### config.mk
export PLATFORM = asap7
export DESIGN_NAME = mem_arbiter
export DESIGN_NICKNAME = d
export VERILOG_FILES = /design/src/rtl/mem_arb_pkg.sv /design/src/rtl/mem_arbiter_rr_arb2.sv /design/src/rtl/mem_arbiter.sv
export SDC_FILE = /design/constraint.sdc
export NUM_CORES = 1
export LEC_CHECK = 0
export ABC_AREA = 1
export BUFFER_PORTS_ARGS = -buffer_cell BUFx2_ASAP7_75t_R
export CORE_MARGIN = 1
export CORE_UTILIZATION = 40
export CORNER = BC
export DETAILED_ROUTE_END_ITERATION = 6
export PLACE_DENSITY = 0.69
export SETUP_SLACK_MARGIN = 15.0
export SLEW_MARGIN = 20
export SYNTH_ARGS = -nofsm -noshare
export SYNTH_HDL_FRONTEND = slang
export SYNTH_HIERARCHICAL = 1
export SYNTH_MINIMUM_KEEP_SIZE = 0
export SYNTH_SLANG_ARGS = --single-unit
### constraint.sdc
# times in ps, capacitances in fF
create_clock -name clk -period 610 [get_ports clk]
set_clock_uncertainty 5 [all_clocks]
set_input_delay 30.5 -clock clk [delete_from_list [all_inputs] [get_ports clk]]
set_output_delay 30.5 -clock clk [all_outputs]
set_load 1 [all_outputs]
### src/rtl/mem_arb_pkg.sv
`default_nettype none
// ============================================================================
//  Module   : mem_arb_pkg
//  Brief    : Shared types and constants for the two-port memory arbiter
//  Revision : 1.0 - initial release
// ============================================================================
package mem_arb_pkg;

    localparam int ADDR_W = 32;
    localparam int DATA_W = 32;

    // Requester identifiers; also used as bit positions in the grant vector
    localparam logic PORT_I = 1'b0;
    localparam logic PORT_D = 1'b1;

    typedef enum logic [1:0] {
        IDLE   = 2'd0,
        ACCESS = 2'd1,
        RESP   = 2'd2
    } state_t;

endpackage
`default_nettype wire

### src/rtl/mem_arbiter_rr_arb2.sv
`default_nettype none
// ============================================================================
//  Module   : rr_arb2
//  Brief    : Two-requester round-robin grant (combinational, one-hot output).
//             The owner of last_grant loses a tie; the parent updates it.
//  Revision : 1.0 - initial release
// ============================================================================
module rr_arb2
    import mem_arb_pkg::*;
(
    input  logic [1:0] req,
    input  logic       last_grant,
    input  logic       enable,
    output logic [1:0] gnt
);

    // Single requester wins outright; on a tie the port not served last wins
    always_comb begin
        gnt = 2'b00;
        if (enable) begin
            case (req)
                2'b01:   gnt = 2'b01;
                2'b10:   gnt = 2'b10;
                2'b11:   gnt = (last_grant == PORT_I) ? 2'b10 : 2'b01;
                default: gnt = 2'b00;
            endcase
        end
    end

endmodule
`default_nettype wire

### src/rtl/mem_arbiter.sv
`default_nettype none
// ============================================================================
//  Module   : mem_arbiter
//  Brief    : Shares a single-port byte-addressed RAM between an instruction
//             fetch port (read-only) and a load/store port. One outstanding
//             transaction: IDLE -> ACCESS (1 cycle) -> RESP (until consumed).
//  Revision : 1.0 - initial release
// ============================================================================
module mem_arbiter
    import mem_arb_pkg::*;
#(
    parameter int NUM_OF_BYTES = 800
) (
    input  logic              clk,
    input  logic              rst_n,
    // fetch port
    input  logic              i_req_valid,
    output logic              i_req_ready,
    input  logic [ADDR_W-1:0] i_req_addr,
    output logic              i_rsp_valid,
    input  logic              i_rsp_ready,
    output logic [DATA_W-1:0] i_rsp_rdata,
    output logic              i_rsp_err,
    // load/store port
    input  logic              d_req_valid,
    output logic              d_req_ready,
    input  logic              d_req_we,
    input  logic [ADDR_W-1:0] d_req_addr,
    input  logic [DATA_W-1:0] d_req_wdata,
    output logic              d_rsp_valid,
    input  logic              d_rsp_ready,
    output logic [DATA_W-1:0] d_rsp_rdata,
    output logic              d_rsp_err,
    // RAM side
    output logic [ADDR_W-1:0] mem_address,
    output logic              mem_read_en,
    output logic              mem_write_en,
    output logic [DATA_W-1:0] mem_write_data,
    input  logic [DATA_W-1:0] mem_read_data
);

    // Highest legal word address; compared unsigned so 0xFFFFFFFF never wraps in
    localparam logic [ADDR_W-1:0] C_MAX_ADDR = ADDR_W'(NUM_OF_BYTES - 4);

    state_t              r_state;
    state_t              w_state_next;
    logic                r_last_grant;
    logic                r_owner;
    logic                r_err;
    logic [DATA_W-1:0]   r_rsp_rdata;

    logic [1:0]          w_gnt;
    logic                w_arb_en;
    logic                w_hs;
    logic                w_sel_d;
    logic                w_we;
    logic                w_in_range;
    logic                w_rsp_ready;
    logic [ADDR_W-1:0]   w_addr;

    assign w_arb_en = (r_state == IDLE);

    rr_arb2 u_rr_arb2 (
        .req        ({d_req_valid, i_req_valid}),
        .last_grant (r_last_grant),
        .enable     (w_arb_en),
        .gnt        (w_gnt)
    );

    assign i_req_ready = w_gnt[0];
    assign d_req_ready = w_gnt[1];

    assign w_hs       = |w_gnt;
    assign w_sel_d    = w_gnt[1];
    assign w_addr     = w_sel_d ? d_req_addr : i_req_addr;
    assign w_we       = w_sel_d & d_req_we;
    assign w_in_range = (w_addr <= C_MAX_ADDR);

    assign w_rsp_ready = (r_owner == PORT_D) ? d_rsp_ready : i_rsp_ready;

    // Responses are steered to the owner only; the other port sees idle values
    assign i_rsp_valid = (r_state == RESP) && (r_owner == PORT_I);
    assign d_rsp_valid = (r_state == RESP) && (r_owner == PORT_D);
    assign i_rsp_err   = r_err && (r_owner == PORT_I);
    assign d_rsp_err   = r_err && (r_owner == PORT_D);
    assign i_rsp_rdata = (r_owner == PORT_I) ? r_rsp_rdata : '0;
    assign d_rsp_rdata = (r_owner == PORT_D) ? r_rsp_rdata : '0;

    // State register
    always_ff @(posedge clk) begin
        if (!rst_n) begin
            r_state <= IDLE;
        end else begin
            r_state <= w_state_next;
        end
    end

    // Next-state: handshake starts an access, access lasts one cycle, response waits for consumer
    always_comb begin
        w_state_next = r_state;
        case (r_state)
            IDLE:    if (w_hs) w_state_next = ACCESS;
            ACCESS:  w_state_next = RESP;
            RESP:    if (w_rsp_ready) w_state_next = IDLE;
            default: w_state_next = IDLE;
        endcase
    end

    // Registered RAM controls, ownership and the captured response word
    always_ff @(posedge clk) begin
        if (!rst_n) begin
            mem_address    <= '0;
            mem_read_en    <= 1'b0;
            mem_write_en   <= 1'b0;
            mem_write_data <= '0;
            r_rsp_rdata    <= '0;
            r_err          <= 1'b0;
            r_owner        <= PORT_I;
            r_last_grant   <= PORT_I;
        end else begin
            case (r_state)
                IDLE: begin
                    if (w_hs) begin
                        mem_address    <= w_addr;
                        mem_write_en   <= w_we & w_in_range;
                        mem_read_en    <= ~w_we & w_in_range;
                        mem_write_data <= w_sel_d ? d_req_wdata : '0;
                        r_err          <= ~w_in_range;
                        r_owner        <= w_sel_d ? PORT_D : PORT_I;
                        r_last_grant   <= w_sel_d ? PORT_D : PORT_I;
                    end
                end
                ACCESS: begin
                    // RAM drove read data at the mid-cycle negedge; writes commit at this edge
                    r_rsp_rdata  <= mem_read_en ? mem_read_data : '0;
                    mem_read_en  <= 1'b0;
                    mem_write_en <= 1'b0;
                end
                default: ;
            endcase
        end
    end

endmodule
`default_nettype wire

== Word level (Yosys, flattened, before mapping) ==
Index checks and enable logic that the tools add are counted.

* Input port bits: 135
* Register bits after elaboration: 102
* Output and inout port bits: 136

* Eq/ne operators: 7
* Bitwise logic cells: 6
* Magnitude comparators: 1
* Reduce and logical (&&, ||, !) cells: 10
* Mux-type cells: 17

{| class="wikitable"
|+ Operators with widths
! cell !! number
|-
| $mux W32 || 5
|-
| $le A32 B10 Y1 const B || 1
|-
| $pmux W2 S3 || 2
|-
| $mux W2 || 4
|-
| $eq A2 B2 Y1 const B || 3
|-
| $reduce_and A2 Y1 || 3
|-
| $eq A2 B1 Y1 const B || 2
|-
| $logic_and A1 B1 Y1 || 4
|-
| $mux W1 || 4
|-
| $ne A2 B2 Y1 const B || 2
|-
| $pmux W1 S2 || 2
|-
| $and A1 B1 Y1 || 3
|-
| $not A1 Y1 || 3
|-
| $logic_not A2 Y1 || 1
|-
| $reduce_bool A2 Y1 || 1
|-
| $reduce_or A2 Y1 || 1
|}

== Logic depth before layout (Yosys ltp) ==
Gate-level depths: netlist of the first run.

* Depth in word-level cells: 8
* Gate-level depth with buffers: 16

== Hierarchy ==
The synthesis of the first run kept the hierarchy.

{| class="wikitable"
|+ By module, submodules not included
! module !! area each (µm²) !! sequential area each (µm²) !! cells each !! times used
|-
| mem_arbiter || 76.822 || 29.743 || 645 || 1
|-
| rr_arb2 || 0.816 || 0.000 || 7 || 1
|}

== Least setup slack after synthesis of the first run ==
No wires, ideal clock.

* Path kind: reg2reg
* From: register, netlist name r_owner
* To: register r_err
* Setup slack: 306.0 ps
* Cell stages (with the launch flop): 17
* Buffers on the path: 4
* Data required time: 589.8 ps
* Arrival: 283.7 ps
* Setup time: 15.2 ps
* Cells stage by stage: DFFHQNx1 -> BUFx2 -> INVx1 -> BUFx2 -> AND2x4 -> NOR2x2 -> BUFx6f -> BUFx12f -> NAND2x1 -> NAND2x1 -> NOR2x1 -> NAND2x1 -> NOR2x1 -> NAND2x1 -> NOR2x1 -> AND3x1 -> NOR2x1

{| class="wikitable"
|+ RTL lines
! element !! line !! text
|-
| to (signal assigned) || mem_arbiter.sv:128 || <nowiki>r_err <= ~w_in_range;</nowiki>
|-
| to (decl) || mem_arbiter.sv:49 || <nowiki>logic r_err;</nowiki>
|}

==> metrics.cfg, run 1 <==
[outcome]
outcome = complete, no violations

[route]
final_antenna_net_count = 0
m3WireLength_um = 762
routedWlPerCell_um = 1.840
via_count = 6283
drc = 0
drt-pass1-iter-count = 2
routed_wl_um = 1899
drtIter0Drc = 124
dr_wl_m4_um = 262
drt-m2-wl_um = 745
routed_via_density = 6.088

[pwr]
switching_share = 0.3289
pwr-share-clk = 0.209
p_leak_nw = 59.48
switchingPower_mw = 0.2835
intPower_mw = 0.5783
p_per_area_nw_per_um2 = 8514
p_seq_frac = 0.408
power_frac_comb = 0.383
ir_drop_v = 0.002145

[cts]
clock_latency_ps = 50
clockRootBuffer = BUFx4
clock_sinks = 102
clk_path_buf_depth = 2
holdBufCountCts = 35
cts_max_level = 3
cts_setup_buffers = 0
cts.clk_slew.worst_paths_ps = 23
cts_tree = built
numCtsBuffers = 9
cts-resized-gates = 0

[timing]
slew_violations = 0
fmax_mhz = 2300
fin_crit_ps = 434.9
worst_pin_slew_ps = 207.8
setup_viol = 0
setup_tns_ps = 0
period_share = 0.7129
timing.slew.headroom = 0.3507
hold_violations = 0
rsz0062_at_grt = false

[die]
ioPinCount = 271
core-area_sq_um = 191.1
die_height_um = 15.93
initial_core_util = 0.4063
rows = 51
chipWidth_um = 15.93
die_area_sq_um = 253.8

[synth]
yosysSeqAreaShare = 0.3831
netlist_top_cells_area = DFFHQNx1 38%, NOR2x1 9.0%, INVx1 6.5%, OA21x2 6.3%, AO21x1 6.0%
netlist_area_sq_um = 77.64
syn_nets = 787
yosysWarnings = 33
avgSynthCellArea_sq_um = 0.1191
ys_ff_latch = 102
yosysTopAreaCellShare = 0.3831
yosysTopAreaCell = DFFHQNx1
synthDistinctLibCells = 26
syn_inst = 652

[final_layout]
fin_nets = 1060
fin_area_sq_um = 101.2
area_growth_pct = 30.39
final_layout_size_suffix_gt1_frac = 0.5032
antenna_cells = 0
fillers = 1083

[place]
post_dp_cell_area_sq_um = 95.98
dp_hpwl_um = 1404
place.gp.congestion = 0.5518
port_buffers = 270

[setup_path]
r2r_start = r_owner
worstPathRequired_ps = 641
ff2ff_path_depth = 9
crit_fanout = 67
cpMostUsedCell = AOI21x1
critical_path_class = reg2reg
crit_path_top_delay_cell = INVx2
cpPeakStageDelay_ps = 85
path_cells = BUFx3, INVx1, AND2x4, NOR2x2, OA21x2, INVx2, AOI21x1, NAND3x1, AOI21x1
start_kind = register
end_kind = register
crit_arrival_ps = 466
startpoint = r_owner

[flow_run]
cap_violations = 0

[global_routing]
grt_pass1_wl_um = 2906
grt_max_degree = 68
grt_pass1_vias = 6014
grt_util_all_layers = 0.08958
overflow = 0

[min_path]
hold_class = in2reg
hold_depth = 4
min-delay-start = i_req_addr[29]

[power by group through the flow]
stage                     clock network [mW]  logic, mW  registers [mW]
after floorplan                            0      0.256           0.358
after global placement                     0      0.325           0.362
after detailed placement                   0      0.326           0.362
after CTS                              0.183      0.332           0.351
after global routing                   0.190      0.349           0.354
final                                  0.180      0.330           0.351
[layer usage]
layer | global-route usage | share of wire | vias up
M1 | - | - | 2614
M2 | 0.2032 | 0.39 | 3109
M3 | 0.1546 | 0.40 | 427
M4 | 0.04765 | 0.14 | 133
M5 | 0.03850 | 0.068 | 0
M6 | 0 | 0 | 0
M7 | 0 | 0 | -
[synth_stat cells (all sizes together)]
master,instances
NOR2,83
AND3,5
DFFHQN,102
AND4,1
AO21,53
AO22,32
OAI21,13
NAND2,34
NAND3,2
BUF,49
OA211,32
OR4,1
AOI21,23
OR3,1
AND2,54
OA21,48
INV,119
[cell type report]
cell class | instances | area, sq um | area share
Timing Repair Buffer | 311 | 22.72 | 0.2244
Clock inverter | 3 | 0.5395 | 0.005329
Multi-Input combinational cell | 382 | 38.02 | 0.3756
Sequential cell | 102 | 29.74 | 0.2938
Clock buffer | 13 | 1.939 | 0.01916
Inverter | 119 | 5.293 | 0.05228
Tap cell | 102 | 2.974 | 0.02938
[cell usage in the layout, fill, tap and decap left out, drive strengths merged]
master and instances:
AOI21 23, NAND3 2, OR4 1, NAND2 34, AND2 54, OA21 48
AND4 1, NOR2 83, CKINVDC 1, AO22 32, INV 121, OAI21 13
OA211 32, DFFHQN 102, AO21 53, BUF 324, OR3 1, AND3 5
[critical path, delay by kind of cell (launching register included)]
kind / cells / cell delay (ps)
AO/OA/AOI/OAI: 3 / 111
AND/OR/NAND/NOR: 3 / 89
flip-flops: 1 / 38
buffers and inverters: 3 / 144
[state kept, by name, summed over array words and instances (netlist names)]
register / flops
r_state: 2
mem_write_data: 32
r_owner: 1
mem_write_en: 1
mem_read_en: 1
r_err: 1
mem_address: 32
r_rsp_rdata: 32
[worst paths after layout]
path                endpoint  slack [ps]
max              mem_read_en         175
min          mem_address[29]           2
max reg2reg      mem_read_en         175
min reg2reg  mem_address[18]          31
[through the flow]
stage	instances	util	setup WS, ps	hold WS (ps)	power (mW)
2_1_floorplan	652	-	306.0	30.12	0.6142
3_3_place_gp	978	0.5023	161.5	31.10	0.6871
3_5_place_dp	978	0.5023	162.7	31.14	0.6877
4_1_cts	1029	0.5286	164.0	0.05281	0.8663
5_1_grt	1032	0.5297	149.9	0.1028	0.8924
6_report	1032	0.5297	175.1	2.497	0.8619
[cell families (layout without fill, tap and decap cells)]
family | count (synthesis) | in the layout | synth area share
AO/OA/AOI/OAI | 201 | 201 | 0.2791
buffers and inverters | 168 | 446 | 0.1271
flip-flops | 102 | 102 | 0.3831
AND/OR/NAND/NOR | 181 | 181 | 0.2107
Note: power is estimated with default switching activity, not from simulation.
==> inputs of run 2 (changes only) <==
--- a/config.mk
+++ b/config.mk
@@ -11,7 +11,7 @@
 export CORE_UTILIZATION = 40
 export CORNER = BC
 export DETAILED_ROUTE_END_ITERATION = 6
-export PLACE_DENSITY = 0.69
+export PLACE_DENSITY = 0.72
 export SETUP_SLACK_MARGIN = 15.0
 export SLEW_MARGIN = 20
 export SYNTH_ARGS = -nofsm -noshare
==> constraint.sdc (replaced) <==
# times in ps, capacitances in fF
create_clock -name clk -period 395 [get_ports clk]
set_clock_uncertainty 5 [all_clocks]
set_input_delay 19.75 -clock clk [delete_from_list [all_inputs] [get_ports clk]]
set_output_delay 19.75 -clock clk [all_outputs]
set_load 1 [all_outputs]
==> metrics.cfg, run 2 (synthesized netlist as in run 1, its figures left out) <==
[place]
place.gp.congestion = 0.5429  ; -1.6%
port_buffers = 270  ; unchanged
post_dp_cell_area_sq_um = 96.30  ; +0.33%
dp_hpwl_um = 1417  ; +0.90%
dpl_worst_slack_ps = 97.16  ; -65.57 ps

[timing]
worst_slack_ps = 88.91  ; -86.24 ps
hold_violations = 0  ; unchanged
setup_tns_ps = 0  ; unchanged
period_share = 0.7749  ; +0.06203
fin_crit_ps = 306.1  ; -128.8 ps
setup_viol = 0  ; unchanged
rsz0062_at_grt = false
slew_violations = 0  ; unchanged
worst_pin_slew_ps = 192.8  ; -15.00 ps
fmax_mhz = 3267  ; +42%
timing.slew.headroom = 0.3976  ; +0.04687

[setup_path]
start_kind = register
end_kind = register
reg2reg_slack_ps = 89  ; -86 ps
critical_path_class = reg2reg
worstPathRequired_ps = 438  ; -203 ps
crit_fanout = 67  ; unchanged
crit_arrival_ps = 349  ; -117 ps

[pwr]
ir_drop_v = 0.003552  ; +66%
p_per_area_nw_per_um2 = 12530  ; +47%
switchingPower_mw = 0.4411  ; +56%
pwr-share-clk = 0.198  ; -0.011
intPower_mw = 0.8983  ; +55%
switching_share = 0.3293  ; +0.0003743
p_seq_frac = 0.405  ; -0.003
power_frac_comb = 0.397  ; +0.014
p_leak_nw = 62.86  ; +5.7%

[route]
drt-pass1-iter-count = 4  ; +2
m3WireLength_um = 880  ; +15%
routed_via_density = 6.113  ; +0.40%
via_count = 6785  ; +8.0%
final_antenna_net_count = 0  ; unchanged
dr_wl_m4_um = 295  ; +13%
drtIter0Drc = 146  ; +18%
routedWlPerCell_um = 1.839  ; about the same
drt-m2-wl_um = 731  ; -1.9%
drc = 0  ; unchanged
routed_wl_um = 2041  ; +7.5%

[final_layout]
fillers = 1019  ; -5.9%
final_layout_size_suffix_gt1_frac = 0.5417  ; +0.03844
final_cell_mix = 383 x BUFx2, 116 x INVx1, 102 x DFFHQNx1
layout.cells.most_common = BUFx2
antenna_cells = 0  ; unchanged
regArea_sq_um = 29.74  ; unchanged
multiInputGateArea_sq_um = 38.02  ; unchanged
area_growth_pct = 37.65
fin_area_sq_um = 106.9  ; +5.6%
final_util = 0.5592  ; +0.02953
fin_nets = 1138  ; +7.4%
reg_top3 = mem_address: 32 flops, mem_write_data: 32 flops, r_rsp_rdata: 32 flops

[cts]
clockRootBuffer = BUFx4
clk_path_buf_depth = 2  ; unchanged
clock_latency_ps = 49  ; about the same
cts_max_level = 3  ; unchanged
clock_sinks = 102  ; unchanged
cts.clk_slew.worst_paths_ps = 22  ; about the same
cts-resized-gates = 0  ; unchanged
numCtsBuffers = 9  ; unchanged
cts_setup_buffers = 0  ; unchanged
cts_tree = built

[global_routing]
grt_pass1_vias = 6408  ; +6.6%
overflow = 0  ; unchanged
grt_util_all_layers = 0.09579  ; +0.006213
grt_max_degree = 68  ; unchanged
grt_pass1_wl_um = 3110  ; +7.0%

[die]
die_height_um = 15.93  ; unchanged
die_area_sq_um = 253.8  ; unchanged
ioPinCount = 271  ; unchanged
chipWidth_um = 15.93  ; unchanged
initial_core_util = 0.4063  ; unchanged
rows = 51  ; unchanged
core-area_sq_um = 191.1  ; unchanged

[min_path]
hold_class = in2reg

[flow_run]
cap_violations = 0  ; unchanged

[outcome]
outcome = complete, no violations

-- run 2: power groups by stage --
stage	combinational (mW)	clock (mW)	sequential, mW
after floorplan	0.395	0	0.553
after global routing	0.561	0.279	0.547
final	0.532	0.265	0.543
after global placement	0.502	0	0.559
after CTS	0.530	0.268	0.543
after detailed placement	0.503	0	0.559
-- run 2: layout make-up --
class	instances	area share
inverters	119	0.04952
clock buffers	14	0.01814
multi-input cells	382	0.3558
repair buffers	389	0.2667
clock inverters	2	0.003684
flip-flops and latches	102	0.2783
well taps	102	0.02783
-- run 2: worst max-delay path: stages (launching register included) --
cell	delay, ps
DFFHQNx1	41
INVx1	12
BUFx3	49
NOR2x2	22
NOR2x2	11
OA21x2	19
INVx2	51
AO22x1	46
AND2x2	16
-- run 2: routing by layer --
layer / track usage / part of all wire / vias to the layer above
M6: 0 / 0 / 0
M4: 0.05222 / 0.14 / 133
M2: 0.2107 / 0.36 / 3447
M1: - / - / 2770
M3: 0.1713 / 0.43 / 435
M5: 0.03915 / 0.066 / 0
M7: 0 / 0 / -
-- run 2: path summary, 6_finish.rpt --
check	start	to	depth (start not counted)
min	d_req_addr[20]	mem_address[20]	5
min reg2reg	mem_address[14]	mem_address[14]	1
max	r_owner	mem_write_data[2]	8
max reg2reg	r_owner	mem_write_data[2]	8
-- run 2: timing repair --
action,CTS,global route
endpoints found under the hold margin,77,17
endpoints found under the setup margin,0,0
hold buffers,96,17
-- run 2: stage by stage --
step	instances	hold slack [ps]	total power, mW
floorplan	652	30.12	0.9485
global placement	981	30.96	1.060
detailed placement	981	31.12	1.062
CTS	1093	0.02065	1.341
global route	1110	-0.5736	1.386
finish	1110	2.415	1.339
==> inputs of run 3 (changes only) <==
==> constraint.sdc (replaced) <==
# times in ps, capacitances in fF
create_clock -name clk -period 247 [get_ports clk]
set_clock_uncertainty 5 [all_clocks]
set_input_delay 12.35 -clock clk [delete_from_list [all_inputs] [get_ports clk]]
set_output_delay 12.35 -clock clk [all_outputs]
set_load 1 [all_outputs]
==> metrics.cfg, run 3 (synthesized netlist as in run 1, its figures left out) <==
[global_routing]
overflow = 0  ; unchanged
gr-usage-m2 = 0.2159  ; +0.005150
use_m4 = 0.04560  ; -0.006627
grt_util_all_layers = 0.1032  ; +0.007393
grt_pass1_vias = 6947  ; +8.4%
grt_pass1_wl_um = 3340  ; +7.4%
grt_most_used_layer = M2
grt_max_degree = 65  ; -4.4%
use_m3 = 0.2065  ; +0.03523

[cts]
clock_latency_ps = 49  ; about the same
cts_max_level = 3  ; unchanged
clockRootBuffer = BUFx4
clk_path_buf_depth = 2  ; unchanged
cts.clk_slew.worst_paths_ps = 23  ; about the same
numCtsBuffers = 9  ; unchanged
clock_sinks = 102  ; unchanged
cts_tree = built

[route]
final_antenna_net_count = 0  ; unchanged
drt-pass1-iter-count = 4  ; unchanged
routedWlPerCell_um = 1.863  ; +1.3%
via_count = 7209  ; +6.2%
drtIter0Drc = 207  ; +42%
routed_via_density = 5.998  ; -1.9%
drc = 0  ; unchanged
routed_wl_um = 2239  ; +9.7%

[final_layout]
area_growth_pct = 49.63
fin_cells = 1202  ; +8.3%
fillers = 992  ; -2.6%
final_cell_mix = 449 x BUFx2, 115 x INVx1, 101 x DFFHQNx1
final_util = 0.6079  ; +0.04868
fin_nets = 1230  ; +8.1%
final_layout_size_suffix_gt1_frac = 0.5855  ; +0.04379
fin_area_sq_um = 116.2  ; +8.7%
antenna_cells = 0  ; unchanged
reg_top3 = mem_address: 32 flops, mem_write_data: 32 flops, r_rsp_rdata: 32 flops
layout.cells.most_common = BUFx2

[timing]
worst_pin_slew_ps = 104.3  ; -88.51 ps
rsz0062_at_grt = true
hold_violations = 0  ; unchanged
fin_crit_ps = 236.8  ; -69.30 ps
fmax_mhz = 4223  ; +29%
slew_violations = 0  ; unchanged
timing.slew.headroom = 0.6742  ; +0.2766
hold_ws_ps = 2.089  ; -0.3255 ps
setup_tns_ps = 0  ; unchanged
setup_viol = 0  ; unchanged
period_share = 0.9587  ; +0.1838

[pwr]
switching_share = 0.3217  ; -0.007569
pwr-share-clk = 0.218  ; +0.020
intPower_mw = 1.594  ; +77%
p_per_area_nw_per_um2 = 20220  ; +61%
p_seq_frac = 0.369  ; -0.036
ir_drop_v = 0.005602  ; +58%
power_frac_comb = 0.413  ; +0.016
p_leak_nw = 70.34  ; +12%
switchingPower_mw = 0.7560  ; +71%

[flow_run]
cap_violations = 0  ; unchanged

[place]
dp_hpwl_um = 1440  ; +1.6%
placed_cells = 991  ; +1.0%
place.gp.congestion = 0.5541  ; +2.1%
post_dp_cell_area_sq_um = 97.57  ; +1.3%
port_buffers = 270  ; unchanged

[min_path]
min-delay-start = mem_read_data[16]
hold_depth = 4  ; -1
hold_class = in2reg

[setup_path]
r2r_start = r_state[1]
end_kind = register
start_kind = register
crit_arrival_ps = 274  ; -76 ps
critical_path_class = reg2reg
ff2ff_path_depth = 14  ; +6
crit_fanout = 6  ; -91%
worstPathRequired_ps = 284  ; -154 ps
startpoint = r_state[1]

[die]
die_height_um = 15.93  ; unchanged
chipWidth_um = 15.93  ; unchanged
rows = 51  ; unchanged
die_area_sq_um = 253.8  ; unchanged
core-area_sq_um = 191.1  ; unchanged
initial_core_util = 0.4063  ; unchanged
ioPinCount = 271  ; unchanged

[outcome]
outcome = complete, no violations

[run 3: changes by cell type in the layout (fill, tap and decap cells not counted), sizes merged]
cell  change
INV       +1
AND3      +1
BUF      +89
NOR2      +1
[run 3: cell type report]
type / count / area (sq um) / share of cell area
clock buffers: 14 / 2.493 / 0.02146
repair inverters: 1 / 0.08748 / 0.0007530
flip-flops and latches: 102 / 29.76 / 0.2562
repair buffers: 478 / 36.39 / 0.3133
inverters: 119 / 5.468 / 0.04706
well taps: 102 / 2.974 / 0.02560
multi-input cells: 384 / 38.56 / 0.3320
clock inverters: 2 / 0.4374 / 0.003765
[run 3: worst paths after layout]
kind	slack (ps)	endpoint
worst min register to register	32	mem_address[29]
worst min-delay path	2	r_rsp_rdata[16]
worst max-delay path	10	r_err
worst max register to register	10	r_err
[run 3: critical path, cell delays in order (launching register included)]
cell      delay, ps
DFFHQNx1         43
AND2x4           19
NAND2x2          12
NOR2x2           16
BUFx6f           18
INVx6             9
NAND2x1           8
NAND2x1          12
NOR2x1           10
NAND2x1          10
NOR2x1            9
NAND2x1          11
NOR2x1           16
AND3x1           17
NOR2x1            7
[run 3: stage by stage]
stage | total power, mW | worst slack (ps)
floorplan | 1.543 | -4.819
global placement | 1.708 | 5.025
detailed placement | 1.710 | 5.380
CTS | 2.321 | 17.01
global route | 2.423 | 2.007
finish | 2.350 | 10.21
[run 3: what timing repair did]
item,in CTS,in global routing
pin swaps,5,8
setup buffers,6,3
endpoints found under the setup margin,53,63
cloned,6,2
hold endpoints to repair,99,4
hold buffers,175,4
resized for setup,16,13
[run 3: power groups by stage]
stage | clock [mW] | combinational [mW] | sequential, mW
2_1_floorplan | 0 | 0.658 | 0.885
3_3_place_gp | 0 | 0.816 | 0.893
3_5_place_dp | 0 | 0.818 | 0.893
4_1_cts | 0.518 | 0.936 | 0.867
5_1_grt | 0.535 | 1.01 | 0.874
6_report | 0.513 | 0.969 | 0.868
[run 3: per-layer routing]
layer | wire length [um] | up-vias
M4 | 277 | 139
M6 | 0 | 0
M1 | - | 2957
M3 | 1033 | 488
M5 | 132 | 0
M2 | 795 | 3625
M7 | 0 | -
